[src/rtl/window_spill_fill_ctrl.sv]
// SPARC register-window manager: owns the WIM, answers SAVE/RESTORE from decode,
// and spills/fills r16..r31 of the invalid window through the memory port on traps.
module window_spill_fill_ctrl #(
  parameter int NWINDOWS = 8,
  parameter int ADDR_W   = 32,
  parameter int CNT_W    = 16
) (
  input  logic                clk,
  input  logic                reset,
  input  logic                save_req,
  input  logic                restore_req,
  input  logic [ADDR_W-1:0]   sp_base,
  input  logic [4:0]          cwp,
  output logic                busy,
  output logic                done,
  output logic                req_err,
  output logic                cwp_dec,
  output logic                cwp_inc,
  output logic [NWINDOWS-1:0] wim_out,
  output logic [4:0]          rf_win,
  output logic [3:0]          rf_idx,
  output logic                rf_rd_en,
  input  logic [31:0]         rf_rd_data,
  output logic                rf_wr_en,
  output logic [31:0]         rf_wr_data,
  output logic                mem_req,
  output logic                mem_we,
  output logic [ADDR_W-1:0]   mem_addr,
  output logic [31:0]         mem_wdata,
  input  logic                mem_ready,
  input  logic                mem_rvalid,
  input  logic [31:0]         mem_rdata,
  output logic [CNT_W-1:0]    spill_cnt,
  output logic [CNT_W-1:0]    fill_cnt
);

  localparam int                WIN_W   = (NWINDOWS > 1) ? $clog2(NWINDOWS) : 1;
  localparam logic [NWINDOWS-1:0] WIM_RST = NWINDOWS'(1) << (2 % NWINDOWS);

  typedef enum logic [2:0] {
    IDLE, SPILL_RD, SPILL_WR, FILL_REQ, FILL_WAIT, FILL_WR, COMMIT
  } state_t;

  state_t              r_state, w_state_nxt;
  logic [3:0]          r_k;
  logic [4:0]          r_win;
  logic [ADDR_W-1:0]   r_base;
  logic [NWINDOWS-1:0] r_wim;
  logic                r_spill;
  logic                r_rd_vld;
  logic [31:0]         r_wdata;
  logic [31:0]         r_fill_data;
  logic                r_done_q, r_dec_q, r_inc_q, r_err_q;
  logic [CNT_W-1:0]    r_spill_cnt, r_fill_cnt;

  logic [4:0] w_ns, w_nr;
  logic       w_idle, w_trap_ns, w_trap_nr;
  logic       w_save_only, w_rest_only;

  assign w_ns        = (cwp == 5'd0) ? 5'(NWINDOWS - 1) : cwp - 5'd1;
  assign w_nr        = (cwp == 5'(NWINDOWS - 1)) ? 5'd0 : cwp + 5'd1;
  assign w_trap_ns   = r_wim[w_ns[WIN_W-1:0]];
  assign w_trap_nr   = r_wim[w_nr[WIN_W-1:0]];
  assign w_idle      = (r_state == IDLE);
  assign w_save_only = w_idle & save_req & ~restore_req;
  assign w_rest_only = w_idle & restore_req & ~save_req;

  always_ff @(posedge clk) begin
    if (reset) r_state <= IDLE;
    else       r_state <= w_state_nxt;
  end

  always_comb begin
    w_state_nxt = r_state;
    unique case (r_state)
      IDLE: begin
        if (w_save_only && w_trap_ns)      w_state_nxt = SPILL_RD;
        else if (w_rest_only && w_trap_nr) w_state_nxt = FILL_REQ;
      end
      SPILL_RD:  w_state_nxt = SPILL_WR;
      SPILL_WR:  if (mem_ready) w_state_nxt = (r_k == 4'd15) ? COMMIT : SPILL_RD;
      FILL_REQ:  if (mem_ready) w_state_nxt = FILL_WAIT;
      FILL_WAIT: if (mem_rvalid) w_state_nxt = FILL_WR;
      FILL_WR:   w_state_nxt = (r_k == 4'd15) ? COMMIT : FILL_REQ;
      COMMIT:    w_state_nxt = IDLE;
      default:   w_state_nxt = IDLE;
    endcase
  end

  // No-trap replies are registered so they land one cycle after the request,
  // while COMMIT drives its own pulses directly.
  always_comb begin
    busy     = ~w_idle;
    rf_rd_en = 1'b0;
    rf_wr_en = 1'b0;
    mem_req  = 1'b0;
    mem_we   = 1'b0;
    done     = r_done_q;
    cwp_dec  = r_dec_q;
    cwp_inc  = r_inc_q;
    req_err  = r_err_q;
    unique case (r_state)
      SPILL_RD: rf_rd_en = 1'b1;
      SPILL_WR: begin
        mem_req = 1'b1;
        mem_we  = 1'b1;
      end
      FILL_REQ: mem_req  = 1'b1;
      FILL_WR:  rf_wr_en = 1'b1;
      COMMIT: begin
        done    = 1'b1;
        cwp_dec = r_spill;
        cwp_inc = ~r_spill;
      end
      default: ;
    endcase
  end

  always_ff @(posedge clk) begin
    if (reset) begin
      r_k         <= '0;
      r_win       <= '0;
      r_base      <= '0;
      r_wim       <= WIM_RST;
      r_spill     <= 1'b0;
      r_rd_vld    <= 1'b0;
      r_wdata     <= '0;
      r_fill_data <= '0;
      r_done_q    <= 1'b0;
      r_dec_q     <= 1'b0;
      r_inc_q     <= 1'b0;
      r_err_q     <= 1'b0;
      r_spill_cnt <= '0;
      r_fill_cnt  <= '0;
    end else begin
      r_dec_q  <= w_save_only & ~w_trap_ns;
      r_inc_q  <= w_rest_only & ~w_trap_nr;
      r_done_q <= (w_save_only & ~w_trap_ns) | (w_rest_only & ~w_trap_nr);
      r_err_q  <= w_idle & save_req & restore_req;
      r_rd_vld <= (r_state == SPILL_RD);
      // Side-port data is only valid the cycle after the read; hold it for stalls.
      if (r_rd_vld) r_wdata <= rf_rd_data;
      unique case (r_state)
        IDLE: begin
          if (w_save_only && w_trap_ns) begin
            r_win   <= w_ns;
            r_base  <= sp_base;
            r_spill <= 1'b1;
          end else if (w_rest_only && w_trap_nr) begin
            r_win   <= w_nr;
            r_base  <= sp_base;
            r_spill <= 1'b0;
          end
        end
        SPILL_WR:  if (mem_ready && r_k != 4'd15) r_k <= r_k + 4'd1;
        FILL_WAIT: if (mem_rvalid) r_fill_data <= mem_rdata;
        FILL_WR:   if (r_k != 4'd15) r_k <= r_k + 4'd1;
        COMMIT: begin
          r_k <= '0;
          if (r_spill) begin
            r_wim <= {r_wim[0], r_wim[NWINDOWS-1:1]};
            if (r_spill_cnt != '1) r_spill_cnt <= r_spill_cnt + CNT_W'(1);
          end else begin
            r_wim <= {r_wim[NWINDOWS-2:0], r_wim[NWINDOWS-1]};
            if (r_fill_cnt != '1) r_fill_cnt <= r_fill_cnt + CNT_W'(1);
          end
        end
        default: ;
      endcase
    end
  end

  assign wim_out    = r_wim;
  assign rf_win     = r_win;
  assign rf_idx     = r_k;
  assign rf_wr_data = r_fill_data;
  assign mem_addr   = r_base + (ADDR_W'(r_k) << 2);
  assign mem_wdata  = r_rd_vld ? rf_rd_data : r_wdata;
  assign spill_cnt  = r_spill_cnt;
  assign fill_cnt   = r_fill_cnt;

endmodule

[config.mk]
export PLATFORM = asap7
export DESIGN_NAME = window_spill_fill_ctrl
export DESIGN_NICKNAME = d
export VERILOG_FILES = /design/src/rtl/window_spill_fill_ctrl.sv
export SDC_FILE = /design/constraint.sdc
export NUM_CORES = 1
export LEC_CHECK = 0
export BUFFER_PORTS_ARGS = -buffer_cell BUFx3_ASAP7_75t_R
export CAP_MARGIN = 40
export CORE_MARGIN = 0.75
export CORE_UTILIZATION = 35
export CORNER = TC
export CTS_CLUSTER_SIZE = 28
export DETAILED_ROUTE_END_ITERATION = 10
export SLEW_MARGIN = 40
export SYNTH_ARGS = -nofsm -noshare
export SYNTH_HDL_FRONTEND = slang
export SYNTH_SLANG_ARGS = --single-unit
[constraint.sdc]
# times in ps, capacitances in fF
create_clock -name clk -period 1170 [get_ports clk]
set_clock_uncertainty 5 [all_clocks]
set_input_delay 58.5 -clock clk [delete_from_list [all_inputs] [get_ports clk]]
set_output_delay 58.5 -clock clk [all_outputs]
set_load 3 [all_outputs]
==> results of run 1 <==
-- where the power goes --
part | switching, mW | internal, mW | leakage [nW]
clock network | 0.0660 | 0.0995 | 9.03
logic | 0.0772 | 0.0813 | 115
registers | 0.0150 | 0.184 | 33.9
total | 0.158 | 0.364 | 158
-- metrics by stage --
| stage | setup slack, ps | util |
|---|---|---|
| 4_1_cts | 512 | 0.467 |
| 6_report | 515 | 0.473 |
| 3_3_place_gp | 608 | 0.429 |
| 5_1_grt | 492 | 0.473 |
| 2_1_floorplan | 652 | - |
| 3_5_place_dp | 602 | 0.431 |
-- synthesized netlist by cell type, types with 8 or more instances --
| master | count |
|---|---|
| NAND2x1 | 124 |
| XOR2x2 | 21 |
| OR2x2 | 28 |
| OR4x1 | 17 |
| AND3x1 | 30 |
| BUFx2 | 48 |
| OA21x2 | 8 |
| DFFHQNx1 | 154 |
| XNOR2x2 | 10 |
| AOI211x1 | 12 |
| OA211x2 | 80 |
| OR3x1 | 45 |
| OAI21x1 | 46 |
| INVx1 | 107 |
| AOI21x1 | 8 |
| AND2x2 | 58 |
| AO21x1 | 9 |
| NOR2x1 | 14 |
-- worst max-delay path: cells and delay by family, from the launching register on --
kind / cells / cell delay, ps
AO/OA/AOI/OAI: 1 / 32
XOR/XNOR: 1 / 36
adder cells (fa/ha/maj): 2 / 64
buffers and inverters: 2 / 33
flip-flops: 1 / 76
AND/OR/NAND/NOR: 5 / 264
-- registers in the layout, summed over array words and instances (netlist names) --
register    cells
r_dec_q         1
spill_cnt      16
r_wdata        32
fill_cnt       16
r_state         3
rf_wr_data     32
wim_out         8
r_spill         1
r_rd_vld        1
r_done_q        1
rf_win          5
r_base         32
req_err         1
rf_idx          4
r_inc_q         1
-- logic make-up (layout without fill, tap and decap cells) --
| family | Yosys count | in the layout |
|---|---|---|
| xor+xnor | 31 | 31 |
| compound gates | 179 | 179 |
| buf+inv | 159 | 480 |
| simple gates | 330 | 330 |
| fa+ha+maj | 4 | 4 |
| flops | 154 | 154 |
-- how the worst max path moves through the flow --
stage               slack, ps            to              startpoint
finish                    515  mem_addr[30]  rf_idx[0]$_SDFFE_PP0P_
CTS                       512  mem_addr[30]  rf_idx[0]$_SDFFE_PP0P_
global placement          608  mem_addr[30]  rf_idx[0]$_SDFFE_PP0P_
floorplan                 652  mem_addr[30]  rf_idx[0]$_SDFFE_PP0P_
global route              492  mem_addr[30]  rf_idx[0]$_SDFFE_PP0P_
detailed placement        602  mem_addr[30]  rf_idx[0]$_SDFFE_PP0P_
-- area by class of cell --
| type | count | share of cell area |
|---|---|---|
| Multi-Input combinational cell | 544 | 0.387 |
| Timing Repair Buffer | 342 | 0.206 |
| Clock buffer | 23 | 0.0358 |
| Inverter | 107 | 0.0322 |
| Tap cell | 130 | 0.0258 |
| Sequential cell | 154 | 0.306 |
| Clock inverter | 8 | 0.00695 |
-- layer usage --
metal  GRT usage  vias to the layer above  share of wire
M1             -                     3480              -
M2         0.196                     4392           0.42
M3         0.151                      451           0.44
M4        0.0282                      126          0.099
M5        0.0232                        0          0.037
M6             0                        0              0
M7             0                        -              0
-- what timing repair did --
| item | in CTS | in global routing |
|---|---|---|
| setup buffers | 0 | 0 |
| hold endpoints to repair | 67 | 3 |
| resized for setup | 0 | 0 |
| hold buffers | 67 | 3 |
==> results.md, run 1 <==
* Adder-Cell Fraction of Synth Area at 0.00541
* Root buf cell: BUFx4
* Antenna Nets Post-Route at 0
* Number of global-route vias before repair at a little over 8k
* Num ports at 261
* CTS tree: built
* Core ar. at approximately 310 um2
* Post-DP Area at around 130 um2
* Worst r2r src: r_state[2]$_SDFFE_PP0P_
* Max H-tree Level at 4
* CP cell instances: OR2x2 -> INVx1 -> FAx1 -> MAJx2 -> AO211x2 -> OR4x1 -> OR3x1 -> OR4x1 -> OR5x1 -> XOR2x2 -> BUFx3
* Fillers at ~1.6k
* Worst-path maximum fanout at 10
* Reg clk slew, reported paths at 18 ps
* Layout Area Growth over Synthesis at 33.0%
* DIE WIDTH at around 19 um
* Final WL at between 2000 and 2500 um
* Minimum clock period at around 660 ps
* WL M2 at between 1000 and 1500 um
* Slew @ Worst Pin at ~140 ps
* Commonest cells after routing, fill and taps aside: BUFx3 (263), DFFHQNx1 (154), NAND2x1 (124)
* Status: completed
* Crit path DAT at ~590 ps
* Max Buffers Root-to-Sink at 2
* Row cnt at 65
* Largest family of logic cells by synthesized area: simple AND/OR/NAND/NOR gates
* Cell taking the most area after synthesis: DFFHQNx1
* HPWL after DPL at between 1500 and 2000 um
* ANT cells at 0
* MaxCap Viol Count at 0
* WHS at 5.01 ps
* Setup repair after global routing missed its margin: false
* Register area share after synthesis at 0.407
* Largest stage delay, worst path at approximately 76 ps
* Port buffer count at 260
* CP most frequent cell: OR4x1
* Remaining Overflow, GRT at 0
* Simple-gate portion of the synthesized area at 0.267
* First-pass GRT wire length at 3910 um
* Gr usage total at 0.0812
* Routed length on M4 at ~250 um
* Min-delay src: rf_rd_data[17]
* Initial DRC count at 197
* Synth top area cells: DFFHQNx1 (41%), NAND2x1 (9.8%), OA211x2 (8.4%), OAI21x1 (4.9%), AND2x2 (4.6%)
* Share of post-route cells with drive strength above 1 at 0.497
* Fin area at between 100 and 150 um2
* Cell Pwr Density at 3560 nW/um2
* Drt wl/cell at 1.90 um
* Skew-Pair Late Insertion Delay at 89 ps
* Slew HR at 0.575
* CTS buffer count at 17
* Leakage at roughly 160 nW
* Distinct cells, synth at 32
* Final period util at 0.560
* DRC viols at 0
* Mapped Area at roughly 110 um2
* Die height at about 19 um
* Hold EP: r_wdata[17]$_SDFF_PP0_
* Nets at around 1.3k
* Worst r2r path cells at 11
* Fmax at 1530 MHz
* Final Max Tran Viols at 0
* WP data required at about 1100 ps
* Routed via count at around 8.4k
* Final TNS setup at 0 ps
* Xor/xnor share of the synthesized area at 0.0450
* Synth top area share at 0.407
* Placer Congestion at roughly 0.57
* R2R Setup Slk at around 630 ps
* Initial Utilization at 0.355
* Cells after Synth at 857
* Synth Flop Type: DFFHQNx1
* Largest net degree at the start of global routing at 77
* Hold WC Path Type: in -> reg
* Placed cell count at ~1.2k
* Worst hold path depth at 4
* Syn. warnings at 1
* Multi-input logic area at between 50 and 60 um2
* CP startpoint kind: flop
* Most common cell after layout, fill and taps aside: BUFx3
* Register area at ~45 um2
* Drt first pass iters at 3
* Pwr Total at 0.523 mW
* Mapped Nets at slightly below 1k
* Critical path capture point type: primary output
* Critical path class: reg -> out
* Final setup vio count at 0
* Compound-Gate Fraction of Synth Area at 0.197
* Vias per cell at about 6.5
* Final hold violations at 0
* M3 routed WL at between 1000 and 1500 um
* Asr flop ratio synth at 0
* Slowest CP cell: DFFHQNx1
* CTS sink count at roughly 150
* FF-to-FF End: r_base[5]$_SDFFE_PP0P_
* Mean Syn Cell Area at ~0.13 um2
* Worst VDD drop at between 1 and 1.5 mV
* Die area at between 300 and 400 um2
* Finished Layout Cells at 1,308
* FF+latch count, synth at approximately 150
(Power assumes the default switching activity.)
==> run 2, diff against run 1 <==
==> constraint.sdc (replaced) <==
# times in ps, capacitances in fF
create_clock -name clk -period 565 [get_ports clk]
set_clock_uncertainty 5 [all_clocks]
set_input_delay 28.25 -clock clk [delete_from_list [all_inputs] [get_ports clk]]
set_output_delay 28.25 -clock clk [all_outputs]
set_load 3 [all_outputs]
==> run 2 against run 1 <==
Against the previous run:
- register-to-register slack worse by 520 ps
- largest power group unchanged
- highest routed layer unchanged
- via count rose by 13%
- sequential share of layout area is 3.1 points lower
- critical path depth unchanged
- power up 120%
==> results.md, run 2 (synthesis results as in run 1) <==
* Final setup vio count at 0 (unchanged)
* Worst-path maximum fanout at 6 (was 10)
* Setup WS post-layout at 16.7 ps (was 515 ps)
* Initial DRC count at 180 (was 197)
* Drt wl/cell at 1.79 um (was 1.90 um)
* Fmax at approximately 1800 MHz
* Die area at 371 um2 (unchanged)
* Worst VDD drop at 2.44 mV (was 1.05 mV)
* Pwr Total at 1.13 mW (was 0.523 mW)
* Die height at 19.3 um (unchanged)
* Routed via count at 9,522 (was 8,449)
* Minimum clock period at roughly 550 ps
* Gr usage total at 0.0888 (was 0.0812)
* Post-DP Area at 135 um2 (was 134 um2)
* Number of global-route vias before repair at 9,105 (was 8,052)
* Cell Pwr Density at 6920 nW/um2 (was 3560 nW/um2)
* CTS sink count at 154 (unchanged)
* DRC viols at 0 (unchanged)
* Drt first pass iters at 4 (was 3)
* Critical path capture point type: primary output (unchanged)
* Fin area at 163 um2 (was 147 um2)
* Row cnt at 65 (unchanged)
* Status: completed (unchanged)
* Placer Congestion at 0.566 (was 0.569)
* Slew HR at 0.425 (was 0.575)
* Layout Area Growth over Synthesis at 47.8% (was 33.0%)
* Initial Utilization at 0.355 (unchanged)
* WP data required at 532 ps (was 1107 ps)
* Util after Layout at 0.525 (was 0.473)
* ANT cells at 0 (unchanged)
* CTS tree: built (unchanged)
* Remaining Overflow, GRT at 0 (unchanged)
* MaxCap Viol Count at 0 (unchanged)
* Final period util at 0.970
* Final Max Tran Viols at 0 (unchanged)
* R2R Setup Slk at 112 ps (was 628 ps)
* Placed cell count at 1,206 (was 1,201)
* Final WL at 2730 um (was 2480 um)
* DIE WIDTH at 19.3 um (unchanged)
* Crit path DAT at 515 ps (was 592 ps)
* Final hold violations at 0 (unchanged)
* HPWL after DPL at 1820 um (about the same)
* Largest net degree at the start of global routing at 97 (was 77)
* Nets at 1,492 (was 1,274)
* Hold WC Path Type: in -> reg (unchanged)
* Finished Layout Cells at 1,527 (was 1,308)
* Leakage at 177 nW (was 158 nW)
* Post-place setup slack at 50.6 ps (was 602 ps)
* Slew @ Worst Pin at 184 ps (was 136 ps)
* Most common cell after layout, fill and taps aside: BUFx2 (was BUFx3)
* Skew-Pair Late Insertion Delay at 86 ps (was 89 ps)
* Reg clk slew, reported paths at 18 ps (about the same)
* Root buf cell: BUFx4 (unchanged)
* Max Buffers Root-to-Sink at 2 (unchanged)
* First-pass GRT wire length at 4270 um (was 3910 um)
* Max H-tree Level at 4 (unchanged)
* Core ar. at 311 um2 (unchanged)
* Share of post-route cells with drive strength above 1 at 0.578 (was 0.497)
* Critical path class: reg -> out (unchanged)
* Num ports at 261 (unchanged)
* Commonest cells after routing, fill and taps aside: BUFx2 (277), BUFx3 (276), DFFHQNx1 (154) (was BUFx3 (263), DFFHQNx1 (154), NAND2x1 (124))
* CTS buffer count at 17 (unchanged)
* CP startpoint kind: flop (unchanged)
* Port buffer count at 260 (unchanged)
* Vias per cell at 6.24 (was 6.46)
* Antenna Nets Post-Route at 0 (unchanged)
## run 2: cell count changes in the layout (fill, tap and decap cells not counted), sizes merged
| cell | delta |
|---|---|
| CKINVDC | +2 |
| BUF | +216 |
| OR4 | +1 |
## run 2: layout make-up
type                    count  area [um2]
fillers                  1557         148
multi-input cells         545        57.0
repair buffers            559        45.8
flip-flops and latches    154        44.9
clock buffers              22        5.32
inverters                 107        4.75
well taps                 130        3.79
clock inverters            10        1.65
## run 2: metal layers
layer  track usage  part of all wire  wire length [um]  vias to the layer above
M1               -                 -                 -                     3920
M2           0.200              0.39              1070                     4926
M3           0.176              0.47              1280                      542
M4          0.0305              0.10               284                      134
M5          0.0271             0.038               105                        0
M6               0                 0                 0                        0
M7               0                 0                 0                        -
## run 2: per-stage QoR
step                      hold WS (ps)  TNS, ps
final                             5.27        0
after floorplan                   25.1        0
after detailed placement          44.8        0
after global routing             0.529    -3.59
after global placement            45.2        0
after CTS                        -29.4        0
## run 2: where the power goes
| group | switching (mW) | total (mW) | internal, mW | leakage, nW |
|---|---|---|---|---|
| sequential | 0.0305 | 0.411 | 0.380 | 33.9 |
| clock | 0.144 | 0.356 | 0.212 | 9.46 |
| combinational | 0.171 | 0.363 | 0.192 | 134 |
| total | 0.345 | 1.13 | 0.784 | 177 |
## run 2: repair_timing
item / 4_1_cts / 5_1_grt
pin swaps: 3 / 7
setup buffers: 7 / 4
hold endpoints to repair: 122 / 29
gates cloned: 1 / 0
endpoints found under the setup margin: 9 / 6
hold buffers: 251 / 26
resized for setup: 2 / 1
## run 2: critical path, cell delays in order (launching register included)
cell and delay, ps:
DFFHQNx1 54, OR2x2 29, INVx2 10, FAx1 20, MAJx2 34, AO211x2 32, OR4x1 45, OR3x2 41
OR4x2 54, OR5x1 51, XOR2x2 36, BUFx3 20
## run 2: final timing paths
| kind | start | to | cells past startpoint |
|---|---|---|---|
| setup / recovery | rf_idx[0]$_SDFFE_PP0P_ | mem_addr[30] | 11 |
| hold / removal | save_req | req_err$_SDFF_PP0_ | 5 |
| setup reg to reg | r_state[2]$_SDFFE_PP0P_ | r_base[15]$_SDFFE_PP0P_ | 11 |
| hold reg to reg | fill_cnt[15]$_SDFFE_PP0P_ | fill_cnt[15]$_SDFFE_PP0P_ | 1 |
==> run 3, diff against run 2 <==
--- a/config.mk
+++ b/config.mk
@@ -7,7 +7,6 @@
 export LEC_CHECK = 0
 export BUFFER_PORTS_ARGS = -buffer_cell BUFx3_ASAP7_75t_R
 export CAP_MARGIN = 40
-export CORE_MARGIN = 0.75
 export CORE_UTILIZATION = 35
 export CORNER = TC
 export CTS_CLUSTER_SIZE = 28
==> run 3 against run 2 <==
Against the previous run:
- count of clock-buffer cells in the layout increased by 5
- maximum frequency increased by 0.27%
- via count decreased by 0.27%
- power decreased by 5.0%
- sequential share of layout area increased by 0.61 points
- hold slack improved by 0.22 ps
- setup slack improved by 1.5 ps
- utilization decreased by 1.1 points
- critical path depth unchanged
- final cell count decreased by 1.0%
==> results.md, run 3 (synthesis results as in run 1) <==
* Post-place setup slack at 50.7 ps (was 50.6 ps)
* Worst r2r path cells at 11 (unchanged)
* Minimum clock period at 547 ps (was 548 ps)
* Reg clk slew, reported paths at 15 ps (was 18 ps)
* Gr usage total at 0.0862 (was 0.0888)
* GR peak layer: M2 (unchanged)
* CTS buffer count at 17 (unchanged)
* Antenna Nets Post-Route at 0 (unchanged)
* Worst r2r src: r_state[2]$_SDFFE_PP0P_ (unchanged)
* Most common cell after layout, fill and taps aside: BUFx3 (was BUFx2)
* GRT M4 Usage at 0.0292 (was 0.0305)
* Port buffer count at 260 (unchanged)
* CTS sink count at 154 (unchanged)
* Commonest cells after routing, fill and taps aside: BUFx3 (274), BUFx2 (271), DFFHQNx1 (154) (was BUFx2 (277), BUFx3 (276), DFFHQNx1 (154))
* WHS at 5.49 ps (was 5.27 ps)
* Die area at 391 um2 (was 371 um2)
* R2R Setup Slk at 112 ps (about the same)
* Largest net degree at the start of global routing at 72 (was 97)
* FF-to-FF End: r_base[20]$_SDFFE_PP0P_ (was r_base[15]$_SDFFE_PP0P_)
* Hold EP: r_base[7]$_SDFFE_PP0P_ (was req_err$_SDFF_PP0_)
* Placer Congestion at 0.552 (was 0.566)
* Routed via count at 9,496 (was 9,522)
* Min-delay src: sp_base[7] (was save_req)
* CTS tree: built (unchanged)
* Crit path DAT at 514 ps (was 515 ps)
* M2 GRT Util at 0.197 (was 0.200)
* MaxCap Viol Count at 0 (unchanged)
* Root buf cell: BUFx4 (unchanged)
* Final hold violations at 0 (unchanged)
* Largest stage delay, worst path at 60 ps (was 54 ps)
* CP startpoint kind: flop (unchanged)
* M3 Use GR at 0.169 (was 0.176)
* Critical path capture point type: primary output (unchanged)
* Worst-path maximum fanout at 8 (was 6)
* Row cnt at 65 (unchanged)
* Worst hold path depth at 4 (was 5)
* Fmax at 1830 MHz (was 1820 MHz)
* Hold WC Path Type: in -> reg (unchanged)
* Final setup vio count at 0 (unchanged)
* DRC viols at 0 (unchanged)
* HPWL after DPL at 1890 um (was 1820 um)
* Nets at 1,478 (was 1,492)
* Max H-tree Level at 4 (unchanged)
* Worst VDD drop at 2.13 mV (was 2.44 mV)
* Remaining Overflow, GRT at 0 (unchanged)
* Final TNS setup at 0 ps (unchanged)
* First-pass GRT wire length at 4370 um (was 4270 um)
* Final WL at 2810 um (was 2730 um)
* Drt wl/cell at 1.86 um (was 1.79 um)
* Critical path class: reg -> out (unchanged)
* Core ar. at 311 um2 (unchanged)
* Number of global-route vias before repair at 9,069 (was 9,105)
* DIE WIDTH at 19.8 um (was 19.3 um)
* Initial DRC count at 169 (was 180)
* Share of post-route cells with drive strength above 1 at 0.573 (was 0.578)
* Skew-Pair Late Insertion Delay at 86 ps (about the same)
* Slew HR at 0.479 (was 0.425)
* Vias per cell at 6.28 (was 6.24)
* Setup WS post-layout at 18.2 ps (was 16.7 ps)
* Leakage at 170 nW (was 177 nW)
* Slew @ Worst Pin at 167 ps (was 184 ps)
* Initial Utilization at 0.355 (unchanged)
* Final Max Tran Viols at 0 (unchanged)
* Max Buffers Root-to-Sink at 2 (unchanged)
* WP data required at 532 ps (about the same)
* ANT cells at 0 (unchanged)
* Status: completed (unchanged)
* Die height at 19.8 um (was 19.3 um)
* CP cell instances: OR2x2 -> INVx2 -> FAx1 -> MAJx2 -> AO211x2 -> OR4x1 -> OR3x1 -> OR4x2 -> OR5x1 -> XOR2x2 -> BUFx3 (was OR2x2 -> INVx2 -> FAx1 -> MAJx2 -> AO211x2 -> OR4x1 -> OR3x2 -> OR4x2 -> OR5x1 -> XOR2x2 -> BUFx3)
* Layout Area Growth over Synthesis at 44.6% (was 47.8%)
* Num ports at 261 (unchanged)
* Cell Pwr Density at 6720 nW/um2 (was 6920 nW/um2)
* Drt first pass iters at 4 (unchanged)
* Final period util at 0.968 (was 0.970)
* Slowest CP cell: OR4x2 (was DFFHQNx1)
## run 3: cell types whose count changed in the layout (fill, tap and decap cells not counted), moves of 3 or more
cell    previous run  this run
BUFx10            17        20
BUFx24             4         1
BUFx4f             0         4
BUFx2            277       271
## run 3: power by group
group / switching [mW] / internal [mW] / total [mW]
Combinational: 0.169 / 0.182 / 0.351
Sequential: 0.0304 / 0.381 / 0.411
Clock: 0.123 / 0.187 / 0.310
Total: 0.323 / 0.750 / 1.07
## run 3: metal layers
metal  up-vias  routed length, um
M1        3887                  -
M2        4952               1110
M3         521               1300
M4         136                289
M5           0                114
M6           0                  0
M7           -                  0
## run 3: how the worst max path moves through the flow
stage	from	to	slack [ps]	cells past startpoint
final	rf_idx[0]$_SDFFE_PP0P_	mem_addr[30]	18	11
after global routing	rf_idx[0]$_SDFFE_PP0P_	mem_addr[30]	-1	11
after CTS	rf_idx[0]$_SDFFE_PP0P_	mem_addr[30]	3	11
after detailed placement	r_base[2]$_SDFFE_PP0P_	mem_addr[30]	51	11
after global placement	r_base[2]$_SDFFE_PP0P_	mem_addr[30]	54	11
after floorplan	rf_idx[0]$_SDFFE_PP0P_	mem_addr[30]	78	12
## run 3: worst max-delay path, delay by kind of cell (launching register included)
family	cells	cell delay (ps)
buf+inv	2	31
compound gates	1	31
flops	1	54
simple gates	5	220
fa+ha+maj	2	55
xor+xnor	1	35
## run 3: per-stage QoR
step,area [um2],power [mW],instances,util
after floorplan,110,0.640,857,-
after global placement,134,0.735,1202,0.430
after detailed placement,134,0.735,1202,0.430
after CTS,158,1.08,1487,0.508
after global routing,160,1.11,1511,0.514
final,160,1.07,1511,0.514
## run 3: layout make-up
| class | count | area [um2] |
|---|---|---|
| Fill cell | 1504 | 151 |
| Multi-Input combinational cell | 544 | 56.9 |
| Sequential cell | 154 | 44.9 |
| Timing Repair Buffer | 546 | 43.9 |
| Clock buffer | 27 | 5.16 |
| Inverter | 107 | 4.75 |
| Tap cell | 130 | 3.79 |
| Clock inverter | 3 | 0.219 |
## run 3: what timing repair did
item,CTS,global route
pin swaps,3,6
setup endpoints to repair,8,6
hold endpoints to repair,122,21
hold buffers,249,21
setup buffers,6,3
gates resized for setup,1,1
